<file path="src/rtl/apb_bridge_reg.sv">
// Registered APB bridge: captures a master transfer, decodes it against base/mask
// windows, replays it on a registered slave side and bounds slave stalls with a timeout.
module apb_bridge_reg #(
    parameter int ADDR_WIDTH     = 32,
    parameter int DATA_WIDTH     = 32,
    parameter int NUM_SLAVES     = 4,
    parameter logic [NUM_SLAVES-1:0][ADDR_WIDTH-1:0] BASE_ADDR =
        {32'h0000_3000, 32'h0000_2000, 32'h0000_1000, 32'h0000_0000},
    parameter logic [NUM_SLAVES-1:0][ADDR_WIDTH-1:0] ADDR_MASK =
        {32'h0000_0FFF, 32'h0000_0FFF, 32'h0000_0FFF, 32'h0000_0FFF},
    parameter int TIMEOUT_CYCLES = 256
) (
    input  logic                                  pclk,
    input  logic                                  presetn,
    input  logic [ADDR_WIDTH-1:0]                 paddr,
    input  logic                                  psel,
    input  logic                                  penable,
    input  logic                                  pwrite,
    input  logic [DATA_WIDTH-1:0]                 pwdata,
    input  logic [DATA_WIDTH/8-1:0]               pstrb,
    input  logic [2:0]                            pprot,
    output logic [DATA_WIDTH-1:0]                 prdata,
    output logic                                  pready,
    output logic                                  pslverr,
    output logic [ADDR_WIDTH-1:0]                 paddr_s,
    output logic [NUM_SLAVES-1:0]                 psel_s,
    output logic                                  penable_s,
    output logic                                  pwrite_s,
    output logic [DATA_WIDTH-1:0]                 pwdata_s,
    output logic [DATA_WIDTH/8-1:0]               pstrb_s,
    output logic [2:0]                            pprot_s,
    input  logic [NUM_SLAVES-1:0][DATA_WIDTH-1:0] prdata_s,
    input  logic [NUM_SLAVES-1:0]                 pready_s,
    input  logic [NUM_SLAVES-1:0]                 pslverr_s,
    input  logic [NUM_SLAVES-1:0]                 slave_en,
    input  logic                                  err_clr,
    output logic                                  decerr_flag,
    output logic                                  timeout_flag,
    output logic [3:0]                            err_slave
);

    localparam logic [1:0] IDLE   = 2'd0;
    localparam logic [1:0] SETUP  = 2'd1;
    localparam logic [1:0] ACCESS = 2'd2;
    localparam logic [1:0] RESP   = 2'd3;

    localparam int SEL_W = (NUM_SLAVES > 1) ? $clog2(NUM_SLAVES) : 1;
    localparam int CNT_W = (TIMEOUT_CYCLES > 0) ? $clog2(TIMEOUT_CYCLES + 1) : 1;
    localparam logic [CNT_W-1:0] CNT_LAST = CNT_W'((TIMEOUT_CYCLES > 0) ? TIMEOUT_CYCLES - 1 : 0);

    logic [1:0]            state;
    logic [SEL_W-1:0]      sel;
    logic [CNT_W-1:0]      cnt;
    logic                  hit;
    logic [SEL_W-1:0]      hit_idx;
    logic [ADDR_WIDTH-1:0] hit_off;
    logic                  setup_req;
    logic                  to_hit;
    logic                  set_dec;
    logic                  set_to;

    // Scan from the top so the lowest matching index is the one that sticks.
    always_comb begin
        hit     = 1'b0;
        hit_idx = '0;
        hit_off = '0;
        for (int k = NUM_SLAVES - 1; k >= 0; k--) begin
            if (((paddr & ~ADDR_MASK[k]) == (BASE_ADDR[k] & ~ADDR_MASK[k])) && slave_en[k]) begin
                hit     = 1'b1;
                hit_idx = SEL_W'(k);
                hit_off = paddr & ADDR_MASK[k];
            end
        end
    end

    assign setup_req = (state == IDLE) && psel && !penable;
    assign to_hit    = (TIMEOUT_CYCLES != 0) && (cnt == CNT_LAST);
    assign set_dec   = setup_req && !hit;
    assign set_to    = (state == ACCESS) && !pready_s[sel] && to_hit;

    always_ff @(posedge pclk or negedge presetn) begin
        if (!presetn) begin
            state     <= IDLE;
            sel       <= '0;
            cnt       <= '0;
            prdata    <= '0;
            pready    <= 1'b0;
            pslverr   <= 1'b0;
            paddr_s   <= '0;
            psel_s    <= '0;
            penable_s <= 1'b0;
            pwrite_s  <= 1'b0;
            pwdata_s  <= '0;
            pstrb_s   <= '0;
            pprot_s   <= '0;
        end else begin
            case (state)
                IDLE: begin
                    if (setup_req) begin
                        paddr_s  <= hit_off;
                        pwrite_s <= pwrite;
                        pwdata_s <= pwdata;
                        pstrb_s  <= pstrb;
                        pprot_s  <= pprot;
                        if (hit) begin
                            sel    <= hit_idx;
                            psel_s <= NUM_SLAVES'(1) << hit_idx;
                            state  <= SETUP;
                        end else begin
                            pready  <= 1'b1;
                            pslverr <= 1'b1;
                            prdata  <= '0;
                            state   <= RESP;
                        end
                    end
                end
                SETUP: begin
                    penable_s <= 1'b1;
                    cnt       <= '0;
                    state     <= ACCESS;
                end
                ACCESS: begin
                    cnt <= cnt + 1'b1;
                    if (pready_s[sel]) begin
                        psel_s    <= '0;
                        penable_s <= 1'b0;
                        pready    <= 1'b1;
                        pslverr   <= pslverr_s[sel];
                        prdata    <= pwrite_s ? '0 : prdata_s[sel];
                        state     <= RESP;
                    end else if (to_hit) begin
                        psel_s    <= '0;
                        penable_s <= 1'b0;
                        pready    <= 1'b1;
                        pslverr   <= 1'b1;
                        prdata    <= '0;
                        state     <= RESP;
                    end
                end
                default: begin
                    pready  <= 1'b0;
                    pslverr <= 1'b0;
                    prdata  <= '0;
                    state   <= IDLE;
                end
            endcase
        end
    end

    // Clearing wins over a flag event landing on the same edge.
    always_ff @(posedge pclk or negedge presetn) begin
        if (!presetn) begin
            decerr_flag  <= 1'b0;
            timeout_flag <= 1'b0;
            err_slave    <= '0;
        end else if (err_clr) begin
            decerr_flag  <= 1'b0;
            timeout_flag <= 1'b0;
            err_slave    <= '0;
        end else begin
            if (set_dec) decerr_flag <= 1'b1;
            if (set_to) begin
                timeout_flag <= 1'b1;
                err_slave    <= 4'(sel);
            end
        end
    end

endmodule

</file>
<file path="config.mk">
export PLATFORM = asap7
export DESIGN_NAME = apb_bridge_reg
export DESIGN_NICKNAME = d
export VERILOG_FILES = /design/src/rtl/apb_bridge_reg.sv
export SDC_FILE = /design/constraint.sdc
export NUM_CORES = 1
export LEC_CHECK = 0
export BUFFER_PORTS_ARGS = -buffer_cell BUFx2_ASAP7_75t_R
export CELL_PAD_IN_SITES_DETAIL_PLACEMENT = 0
export CELL_PAD_IN_SITES_GLOBAL_PLACEMENT = 1
export CORE_UTILIZATION = 36
export CORNER = BC
export CTS_BUF_LIST = BUFx16f_ASAP7_75t_R
export CTS_CLUSTER_SIZE = 25
export DETAILED_ROUTE_END_ITERATION = 10
export PLACE_DENSITY_LB_ADDON = 0.3
export SLEW_MARGIN = 20
export SYNTH_ARGS = -nofsm -noshare
export SYNTH_HDL_FRONTEND = slang
export SYNTH_SLANG_ARGS = --single-unit
</file>
<file path="constraint.sdc">
# times in ps, capacitances in fF
create_clock -name pclk -period 290 [get_ports pclk]
set_input_delay 58 -clock pclk [delete_from_list [all_inputs] [get_ports pclk]]
set_output_delay 58 -clock pclk [all_outputs]
set_load 3 [all_outputs]
</file>
==> results.md, run 1 <==
* Crit-path cells: OR4x1, OR3x2, OR4x1, NAND2x1, OAI21x1, BUFx3, AO21x1
* ANT cells at 0
* Min-Delay Path Class: in -> reg
* YS warnings at 1
* Commonest non-fill, non-tap cell in the layout: BUFx2
* Final Skew at approximately 3.0 ps
* Mean Syn Cell Area at 0.126 um2
* Nets at 1358
* Pwr dens at 20000 nW/um2
* Fin area at between 100 and 150 um2
* Status: finished clean
* Routed WL per cell at 2.00 um
* CTS tree: done
* Footprint of the multi-input gates at 41.8 um2
* Clk pin slew, worst setup/hold paths at between 10 and 15 ps
* R2R Path End: prdata[24]
* Critical Path Start: cnt[2]
* Worst Setup EP: prdata[24]
* Synthesized instance count at 741
* Crit Path Category: reg -> reg
* Initial DRC Count at 240
* CTS buffer count at 9
* Final min period at 254 ps
* Final setup fails at 0
* Routability-driven placement congestion ratio at 0.562
* Fill count at 1473
* CP delay by family, top: simple AND/OR/NAND/NOR gates
* DR pass1 iterations at 4
* First-pass GRT wire length at around 3800 um
* R2R cell count at 7
* Crit Path Max Fanout at 24
* Max-cap viol count at 0
* ANT nets after route at 0
* Critical path startpoint category: flop
* HPWL Detailed at 1970 um
* Die Ht at 18.1 um
* Die W at between 15 and 20 um
* WL final at roughly 2500 um
* Slew Limit Fails at 0
* Cell area after synthesis at 93.2 um2
* #FFs+latches synth at 108
* Critical Path RT at 324 ps
* Final Total Pwr at 2.52 mW
* Final TNS setup at 0 ps
* WP buf/inv at 1
* RSZ-0062 raised after global routing: false
* Vias/cell at 6.22
* Worst Tran Pin Value at 99.2 ps
* Clk Latency, worst-skew pair at 39 ps
* Post-CTS setup buffers at 0
* Clock sink count at 108
* Period utilisation layout at 87.7%
* Peak VDD IR at ~8100 uV
* Most frequent cells in the layout: 311 x BUFx2, 155 x AO21x1, 116 x INVx1
* Placement Rows at 59
* PostCTS Resize Cnt at 0
* Number of port buffers at 311
* R2R Path Start: cnt[2]
* Biggest cell delay along the critical path at 52 ps
* Leakage power at 66.9 nW
* WP depth at 7
* Final hold vios at 0
* Vias in the first global route at 7451
* Hold_ws at 23.0 ps
* Proportion of layout cells with a drive suffix above 1 at 47.8%
* Initial Utilization at 36.5%
* Die Area at ~330 um2
* Routed via count at 7866
* Placed cell areas at 122 um2
* H-tree Lvls at 3
* Max Freq at a little under 4 GHz
* Arrival @ worst endpoint at 288 ps
* Register Area at 40.9 um2
* Worst slew margin at 69.0%
* Clock root cell: BUFx16f
* Overall routing resource usage at 9.10%
* Hold-fix buffers, CTS at 0
* Largest net degree at the start of global routing at 54
* Area Overhead vs Synth at 35.2%
* Post-synthesis sequential area ratio at 43.9%
* Critical path's slowest cell: DFFASRHQNx1
* Clock tree buffer depth at 2
* Crit path top cell by count: OR4x1
* Synth unique cells at 31
* Overflow after GRT at 0
* Core region area at 255 um2
* Number of top-level pins at 334
* # DRC at 0
* Critical path capture point type: flop
* Reg2Reg Setup Slack at about 36 ps
[area by class of cell]
cell class	count	share of cell area [%]
tie cells	130	4.51
repair buffers	331	19.6
multi-input cells	444	33.2
clock inverters	7	1.13
flip-flops and latches	108	32.5
inverters	117	4.07
clock buffers	9	2.29
well taps	118	2.73
[worst min-delay path by stage]
stage                     depth (start not counted)         start           end  slack (ps)
after CTS                                         2       err_clr  timeout_flag          21
after global placement                            1  timeout_flag  timeout_flag          39
after floorplan                                   1  timeout_flag  timeout_flag          38
after global routing                              2       err_clr  timeout_flag          20
after detailed placement                          1     psel_s[1]     psel_s[1]          40
final                                             2       err_clr  timeout_flag          23
[cells in the mapped netlist]
library cell | number | area, um2
INVx1 | 117 | 5.12
OR3x2 | 1 | 0.102
AND3x1 | 15 | 1.31
AO32x1 | 5 | 0.583
AND4x1 | 2 | 0.204
AOI21x1 | 7 | 0.816
OR3x1 | 8 | 0.700
AOI211x1 | 3 | 0.525
BUFx6f | 1 | 0.146
BUFx2 | 65 | 4.74
OA211x2 | 42 | 4.90
OA21x2 | 7 | 0.714
DFFASRHQNx1 | 108 | 40.9
AOI221x1 | 1 | 0.204
OAI21x1 | 7 | 0.816
AO221x1 | 1 | 0.146
NOR2x1 | 9 | 0.787
XNOR2x2 | 1 | 0.160
OR4x1 | 14 | 1.43
BUFx3 | 4 | 0.350
AO21x2 | 3 | 0.306
TIEHIx1 | 1 | 0.0437
OAI22x1 | 2 | 0.292
AO21x1 | 155 | 13.6
OR2x2 | 36 | 3.15
AND2x2 | 109 | 9.54
AOI22x1 | 1 | 0.146
OA22x2 | 1 | 0.146
TIELOx1 | 1 | 0.0437
NAND2x1 | 12 | 1.05
OR5x1 | 2 | 0.233
[cells by family after synthesis]
family / share of synthesized area, %
AOI/OAI and AO/OA: 24.8
xor gates and xnor gates: 0.172
buffers and inverters: 11.1
DFF: 43.9
other: 0.0939
and+or+nand+nor: 19.9
[power by group]
| group | switching [mW] | leakage [nW] | total [mW] | internal (mW) |
|---|---|---|---|---|
| Clock | 0.253 | 3.58 | 0.558 | 0.304 |
| Combinational | 0.628 | 51.7 | 1.12 | 0.493 |
| Sequential | 0.0899 | 11.7 | 0.841 | 0.751 |
[state kept, by name, indices dropped and copies added (netlist names), 2 cells and up]
name,flops
cnt,9
pstrb_s,4
paddr_s,12
err_slave,2
prdata,32
pwdata_s,32
pprot_s,3
psel_s,4
sel,2
state,2
[per-layer routing]
layer	global-route usage, %	vias to the layer above	wire length (um)
M2	21.0	4067	940
M3	15.9	580	1040
M7	0	-	0
M4	5.50	148	421
M6	0	2	0
M1	-	3067	-
M5	2.93	2	132
[metrics by stage]
stage               utilization (%)  std cells  setup WS, ps
floorplan                         -        869          50.2
global placement               47.6       1248          43.2
detailed placement             47.6       1248          40.4
CTS                            49.3       1264          37.2
global route                   49.3       1264          27.1
finish                         49.3       1264          35.5
(Power assumes the default switching activity.)
==> run 2, diff against run 1 <==
--- a/config.mk
+++ b/config.mk
@@ -5,7 +5,9 @@
 export SDC_FILE = /design/constraint.sdc
 export NUM_CORES = 1
 export LEC_CHECK = 0
+export ABC_CLOCK_PERIOD_IN_PS = 270
 export BUFFER_PORTS_ARGS = -buffer_cell BUFx2_ASAP7_75t_R
+export CAP_MARGIN = 20
 export CELL_PAD_IN_SITES_DETAIL_PLACEMENT = 0
 export CELL_PAD_IN_SITES_GLOBAL_PLACEMENT = 1
 export CORE_UTILIZATION = 36
==> constraint.sdc (replaced) <==
# times in ps, capacitances in fF
create_clock -name pclk -period 270 [get_ports pclk]
set_input_delay 54 -clock pclk [delete_from_list [all_inputs] [get_ports pclk]]
set_output_delay 54 -clock pclk [all_outputs]
set_load 3 [all_outputs]
==> run 2 against run 1 <==
  * Power increased by 7.5%
  * First-iteration DRC count decreased by 44%
  * Sequential power increased by 5.4%
  * Combinational power increased by 9%
  * Die area unchanged
  * Critical path depth unchanged
  * Count of clock-buffer cells in the layout unchanged
  * Worst setup slack got worse by 17 ps
  * Largest cell class unchanged
  * Largest power group unchanged
==> results.md, run 2 (synthesized netlist as in run 1, its figures left out) <==
* Status: finished clean
* Core region area at 255 um2 (unchanged)
* Number of port buffers at 311 (unchanged)
* Critical Path RT at 303 ps (-20 ps)
* Comb power frac at 45.1% (+0.6 points)
* Die Ht at 18.1 um (unchanged)
* Biggest cell delay along the critical path at 48 ps (-5 ps)
* Pint at 1.67 mW (+7.8%)
* Critical path capture point type: flop
* First-pass GRT wire length at 3840 um (+0.16%)
* PostCTS Resize Cnt at 0 (unchanged)
* CP delay by family, top: simple AND/OR/NAND/NOR gates
* Slew Limit Fails at 0 (unchanged)
* Final Skew at 3.44 ps (+0.398 ps)
* Critical path's slowest cell: DFFASRHQNx1
* Leakage power at 67.3 nW (+0.50%)
* Commonest non-fill, non-tap cell in the layout: BUFx2
* Max Freq at 3.98 GHz (+1.4%)
* RSZ-0062 raised after global routing: false
* Final hold vios at 0 (unchanged)
* Period utilisation layout at 93.0% (+5.2 points)
* ANT nets after route at 0 (unchanged)
* Crit path top cell by count: OR4x1
* Crit-path cells: OR4x1, OR3x2, OR4x1, NAND2x1, OAI21x1, BUFx6f, AO21x1
* Routability-driven placement congestion ratio at 0.553 (-1.6%)
* Min-Delay Path Class: in -> reg
* Proportion of layout cells with a drive suffix above 1 at 48.0% (+0.14 points)
* Most frequent cells in the layout: 311 x BUFx2, 155 x AO21x1, 116 x INVx1
* Worst slew margin at 69.6% (+0.59 points)
* Register Area at 40.9 um2 (unchanged)
* Clock sink count at 108 (unchanged)
* Nets at 1361 (+0.22%)
* WP buf/inv at 1 (unchanged)
* Clock root cell: BUFx16f
* HPWL Detailed at 1970 um (-0.30%)
* Switch share at 38.4% (-0.14 points)
* Arrival @ worst endpoint at 284 ps (-4 ps)
* H-tree Lvls at 3 (unchanged)
* Largest registers: prdata x32, pwdata_s x32, paddr_s x12
* Hold-fix buffers, CTS at 0 (unchanged)
* Die Area at 327 um2 (unchanged)
* M3 routed WL at 1030 um (-0.68%)
* Largest net degree at the start of global routing at 54 (unchanged)
* Final TNS setup at 0 ps (unchanged)
* Wire length on M4 at 428 um (+1.7%)
* Critical path startpoint category: flop
* Crit Path Max Fanout at 34 (+42%)
* Number of top-level pins at 334 (unchanged)
* Crit Path Category: reg -> reg
* M2 WL at 947 um (+0.74%)
* Final setup fails at 0 (unchanged)
* Clock tree buffer depth at 2 (unchanged)
* Peak VDD IR at 8830 uV (+8.5%)
* Net Sw Power at 1.04 mW (+7.1%)
* CTS buffer count at 9 (unchanged)
* Pwr dens at 21400 nW/um2 (+7.3%)
* Initial DRC Count at 135 (-44%)
* Post-CTS setup buffers at 0 (unchanged)
* Overall routing resource usage at 9.16% (+0.056 points)
* Vias/cell at 6.24 (+0.31%)
* Worst Tran Pin Value at 97.3 ps (-1.89 ps)
* WL final at 2540 um (+0.24%)
* Clk pin slew, worst setup/hold paths at 14 ps (about the same)
* Fill count at 1484 (+0.75%)
* Clk Latency, worst-skew pair at 39 ps (about the same)
* Routed via count at 7909 (+0.55%)
* Flop pwr share at 32.7% (-0.7 points)
* CTS tree: done
* # DRC at 0 (unchanged)
* Final min period at 251 ps (-3.45 ps)
* Vias in the first global route at 7361 (-1.2%)
* Routed WL per cell at 2.00 um (about the same)
* ANT cells at 0 (unchanged)
* Footprint of the multi-input gates at 41.8 um2 (unchanged)
* DR pass1 iterations at 4 (unchanged)
* Area Overhead vs Synth at 35.5%
* Initial Utilization at 36.5% (unchanged)
* Max-cap viol count at 0 (unchanged)
* Final Total Pwr at 2.71 mW (+7.5%)
* Die W at 18.1 um (unchanged)
* Overflow after GRT at 0 (unchanged)
* Clk pwr share at 22.2% (about the same)
* Placement Rows at 59 (unchanged)
run 2: cell types whose count changed in the layout (fill, tap and decap cells not counted):
cell          before  now
INVx4              2    0
BUFx3             15   17
INVx5              2    3
CKINVDCx5p33       0    1
CKINVDCx8          0    1
INVx3              0    1
BUFx6f             5    6
CKINVDCx6p67       3    1
run 2: worst paths after layout:
kind                         startpoint           end  slack, ps  depth (start not counted)
setup reg to reg                 cnt[3]    prdata[24]         19                          7
max in group asynchronous       presetn  pwdata_s[29]        172                          2
hold reg to reg            timeout_flag  timeout_flag         40                          1
hold / removal                  err_clr  timeout_flag         18                          2
setup / recovery                 cnt[3]    prdata[24]         19                          7
min in group asynchronous       presetn   pwdata_s[2]         29                          1
run 2: power groups by stage:
stage | registers (mW) | logic [mW] | clock network [mW]
final | 0.886 | 1.22 | 0.600
after floorplan | 0.892 | 0.850 | 0
after detailed placement | 0.898 | 1.23 | 0
after CTS | 0.888 | 1.23 | 0.607
after global placement | 0.896 | 1.23 | 0
after global routing | 0.895 | 1.29 | 0.623
run 2: cell type report:
cell class,instances,share of cell area (%)
flip-flops and latches,108,32.4
tie cells,130,4.50
inverters,117,4.06
well taps,118,2.72
clock buffers,9,2.29
clock inverters,7,1.09
multi-input cells,444,33.1
repair buffers,334,19.8
run 2: metrics by stage:
step                util (%)  area [um2]  hold slack, ps  cells  worst slack [ps]
finish                  49.4         126            18.3   1267              19.0
global route            49.4         126            17.4   1267              14.1
CTS                     49.4         126            16.8   1267              24.4
detailed placement      47.8         122            39.4   1251              26.5
global placement        47.8         122            39.2   1251              30.7
floorplan                  -        98.8            37.1    869              30.2
run 2: routing by layer:
metal | part of all wire, % | GRT usage (%)
M4 | 17 | 6.09
M5 | 5.1 | 2.73
M3 | 41 | 16.0
M6 | 0 | 0
M7 | 0 | 0
M2 | 37 | 20.8
run 2: worst register-to-register path: cells and delay by family (launching register included):
family | cells | stage delay (ps)
buffers and inverters | 1 | 18
AND/OR/NAND/NOR | 4 | 123
AO/OA/AOI/OAI | 2 | 56
flip-flops | 1 | 48
==> run 3, diff against run 2 <==
--- a/config.mk
+++ b/config.mk
@@ -8,15 +8,16 @@
 export ABC_CLOCK_PERIOD_IN_PS = 270
 export BUFFER_PORTS_ARGS = -buffer_cell BUFx2_ASAP7_75t_R
 export CAP_MARGIN = 20
-export CELL_PAD_IN_SITES_DETAIL_PLACEMENT = 0
-export CELL_PAD_IN_SITES_GLOBAL_PLACEMENT = 1
-export CORE_UTILIZATION = 36
+export CELL_PAD_IN_SITES_DETAIL_PLACEMENT = 1
+export CELL_PAD_IN_SITES_GLOBAL_PLACEMENT = 2
+export CORE_UTILIZATION = 29
 export CORNER = BC
 export CTS_BUF_LIST = BUFx16f_ASAP7_75t_R
 export CTS_CLUSTER_SIZE = 25
 export DETAILED_ROUTE_END_ITERATION = 10
 export PLACE_DENSITY_LB_ADDON = 0.3
-export SLEW_MARGIN = 20
+export SLEW_MARGIN = 25
 export SYNTH_ARGS = -nofsm -noshare
 export SYNTH_HDL_FRONTEND = slang
 export SYNTH_SLANG_ARGS = --single-unit
+export TNS_END_PERCENT = 5
==> run 3 against run 2 <==
  * Die area grew 21%
  * Worst setup slack gained 0.96 ps
  * Critical path depth shrank 1
  * Combinational power is essentially flat
  * Critical path type unchanged
  * Largest cell class unchanged
==> results.md, run 3 (synthesized netlist as in run 1, its figures left out) <==
* Final Util at 39.5% (-9.9 points)
* Final TNS setup at 0 ps (unchanged)
* Die Area at 397 um2 (+21%)
* Initial Utilization at 29.3% (-7.2 points)
* Commonest non-fill, non-tap cell in the layout: BUFx2
* Period utilisation layout at 92.6% (-0.36 points)
* Status: finished clean
* Critical path startpoint category: flop
* Routed via count at 7945 (+0.46%)
* Final min period at 250 ps (-0.961 ps)
* Most frequent cells in the layout: 311 x BUFx2, 155 x AO21x1, 116 x INVx1
* Vias/cell at 6.20 (-0.64%)
* Vias in the first global route at 7649 (+3.9%)
* DR pass1 iterations at 3 (-1)
* Fill count at 2163 (+46%)
* Final Total Pwr at 2.68 mW (-0.86%)
* Placement Rows at 66 (+12%)
* ANT cells at 0 (unchanged)
* Register Area at 40.9 um2 (unchanged)
* Arrival @ worst endpoint at 274 ps (-10 ps)
* Core region area at 319 um2 (+25%)
* Final Skew at 3.80 ps (+0.361 ps)
* Clock sink count at 108 (unchanged)
* ANT nets after route at 0 (unchanged)
* Die Ht at 19.9 um (+10%)
* PostCTS Resize Cnt at 0 (unchanged)
* Routed WL per cell at 2.21 um (+11%)
* Clock tree buffer depth at 2 (unchanged)
* Post-CTS setup buffers at 0 (unchanged)
* H-tree Lvls at 3 (unchanged)
* Critical path capture point type: flop
* Worst slew margin at 73.6% (+4.0 points)
* Routability-driven placement congestion ratio at 0.573 (+3.5%)
* RSZ-0062 raised after global routing: false
* First-pass GRT wire length at 4220 um (+9.9%)
* Peak VDD IR at 6830 uV (-23%)
* Crit path top cell by count: OR4x1
* Crit Path Category: reg -> reg
* Footprint of the multi-input gates at 41.8 um2 (unchanged)
* Nets at 1361 (unchanged)
* Overall routing resource usage at 8.58% (-0.58 points)
* Initial DRC Count at 141 (+4.4%)
* Clock root cell: BUFx16f
* Hold-fix buffers, CTS at 0 (unchanged)
* HPWL Detailed at 2200 um (+12%)
* Final hold vios at 0 (unchanged)
* Max Freq at 4.00 GHz (+0.38%)
* CTS buffer count at 9 (unchanged)
* Min-Delay Path Class: in -> reg
* Largest registers: prdata x32, pwdata_s x32, paddr_s x12
* Hold_ws at 18.6 ps (+0.260 ps)
* WL final at 2830 um (+12%)
* Overflow after GRT at 0 (unchanged)
* Pwr dens at 21300 nW/um2 (-0.53%)
* Leakage power at 67.1 nW (-0.28%)
* Crit-path cells: OR4x1, OR3x2, OR4x1, AO221x1, AO21x2, AOI21x1
* CTS tree: done
* Number of port buffers at 311 (unchanged)
* Slew Limit Fails at 0 (unchanged)
* Number of top-level pins at 334 (unchanged)
* Critical path's slowest cell: DFFASRHQNx1
* Critical Path RT at 294 ps (-9 ps)
* Area Overhead vs Synth at 35.1%
* Proportion of layout cells with a drive suffix above 1 at 48.0% (unchanged)
* Clk pin slew, worst setup/hold paths at 11 ps (-3 ps)
* Crit Path Max Fanout at 7 (-79%)
* Worst Tran Pin Value at 84.6 ps (-12.7 ps)
* Biggest cell delay along the critical path at 47 ps (about the same)
* # DRC at 0 (unchanged)
* Die W at 19.9 um (+10%)
* Largest net degree at the start of global routing at 54 (unchanged)
* Final setup fails at 0 (unchanged)
* Clk Latency, worst-skew pair at 40 ps (about the same)
* Max-cap viol count at 0 (unchanged)
## run 3: layer usage
| layer | share of wire (%) | GRT usage, % | routed length (um) |
|---|---|---|---|
| M2 | 40 | 19.7 | 1120 |
| M5 | 5.0 | 2.65 | 142 |
| M3 | 39 | 14.3 | 1110 |
| M6 | 0 | 0 | 0 |
| M7 | 0 | 0 | 0 |
| M4 | 16 | 6.06 | 459 |
## run 3: area by class of cell
class                   instances  share of cell area [%]
flip-flops and latches        108                    32.5
well taps                     132                    3.06
clock inverters                 7                   0.429
tie cells                     130                    4.52
multi-input cells             444                    33.2
repair buffers                334                    19.9
inverters                     117                    4.08
clock buffers                   9                    2.29
## run 3: critical path, delay by kind of cell (launching register included)
| kind | cells | cell delay, ps |
|---|---|---|
| flops | 1 | 47 |
| simple gates | 3 | 107 |
| compound gates | 3 | 78 |
## run 3: where the power goes
part / total [mW] / internal, mW / switching, mW
Combinational: 1.23 / 0.534 / 0.697
Sequential: 0.889 / 0.807 / 0.0823
Clock: 0.565 / 0.316 / 0.249
## run 3: final timing paths
path	start	endpoint	slack, ps	cells past startpoint
worst max-delay path	cnt[3]	psel_s[1]	20	6
worst min-delay path	err_clr	timeout_flag	19	2
worst max register to register	cnt[3]	psel_s[1]	20	6
worst min register to register	timeout_flag	timeout_flag	40	1
max in group asynchronous	presetn	prdata[25]	185	2
min in group asynchronous	presetn	pwdata_s[0]	19	1
## run 3: per-stage QoR
step / instances / area [um2] / setup WS [ps]
6_report: 1281 / 126 / 19.9
5_1_grt: 1281 / 126 / 14.2
4_1_cts: 1281 / 126 / 21.3
3_5_place_dp: 1265 / 122 / 24.9
3_3_place_gp: 1265 / 122 / 27.2
2_1_floorplan: 869 / 98.8 / 30.2
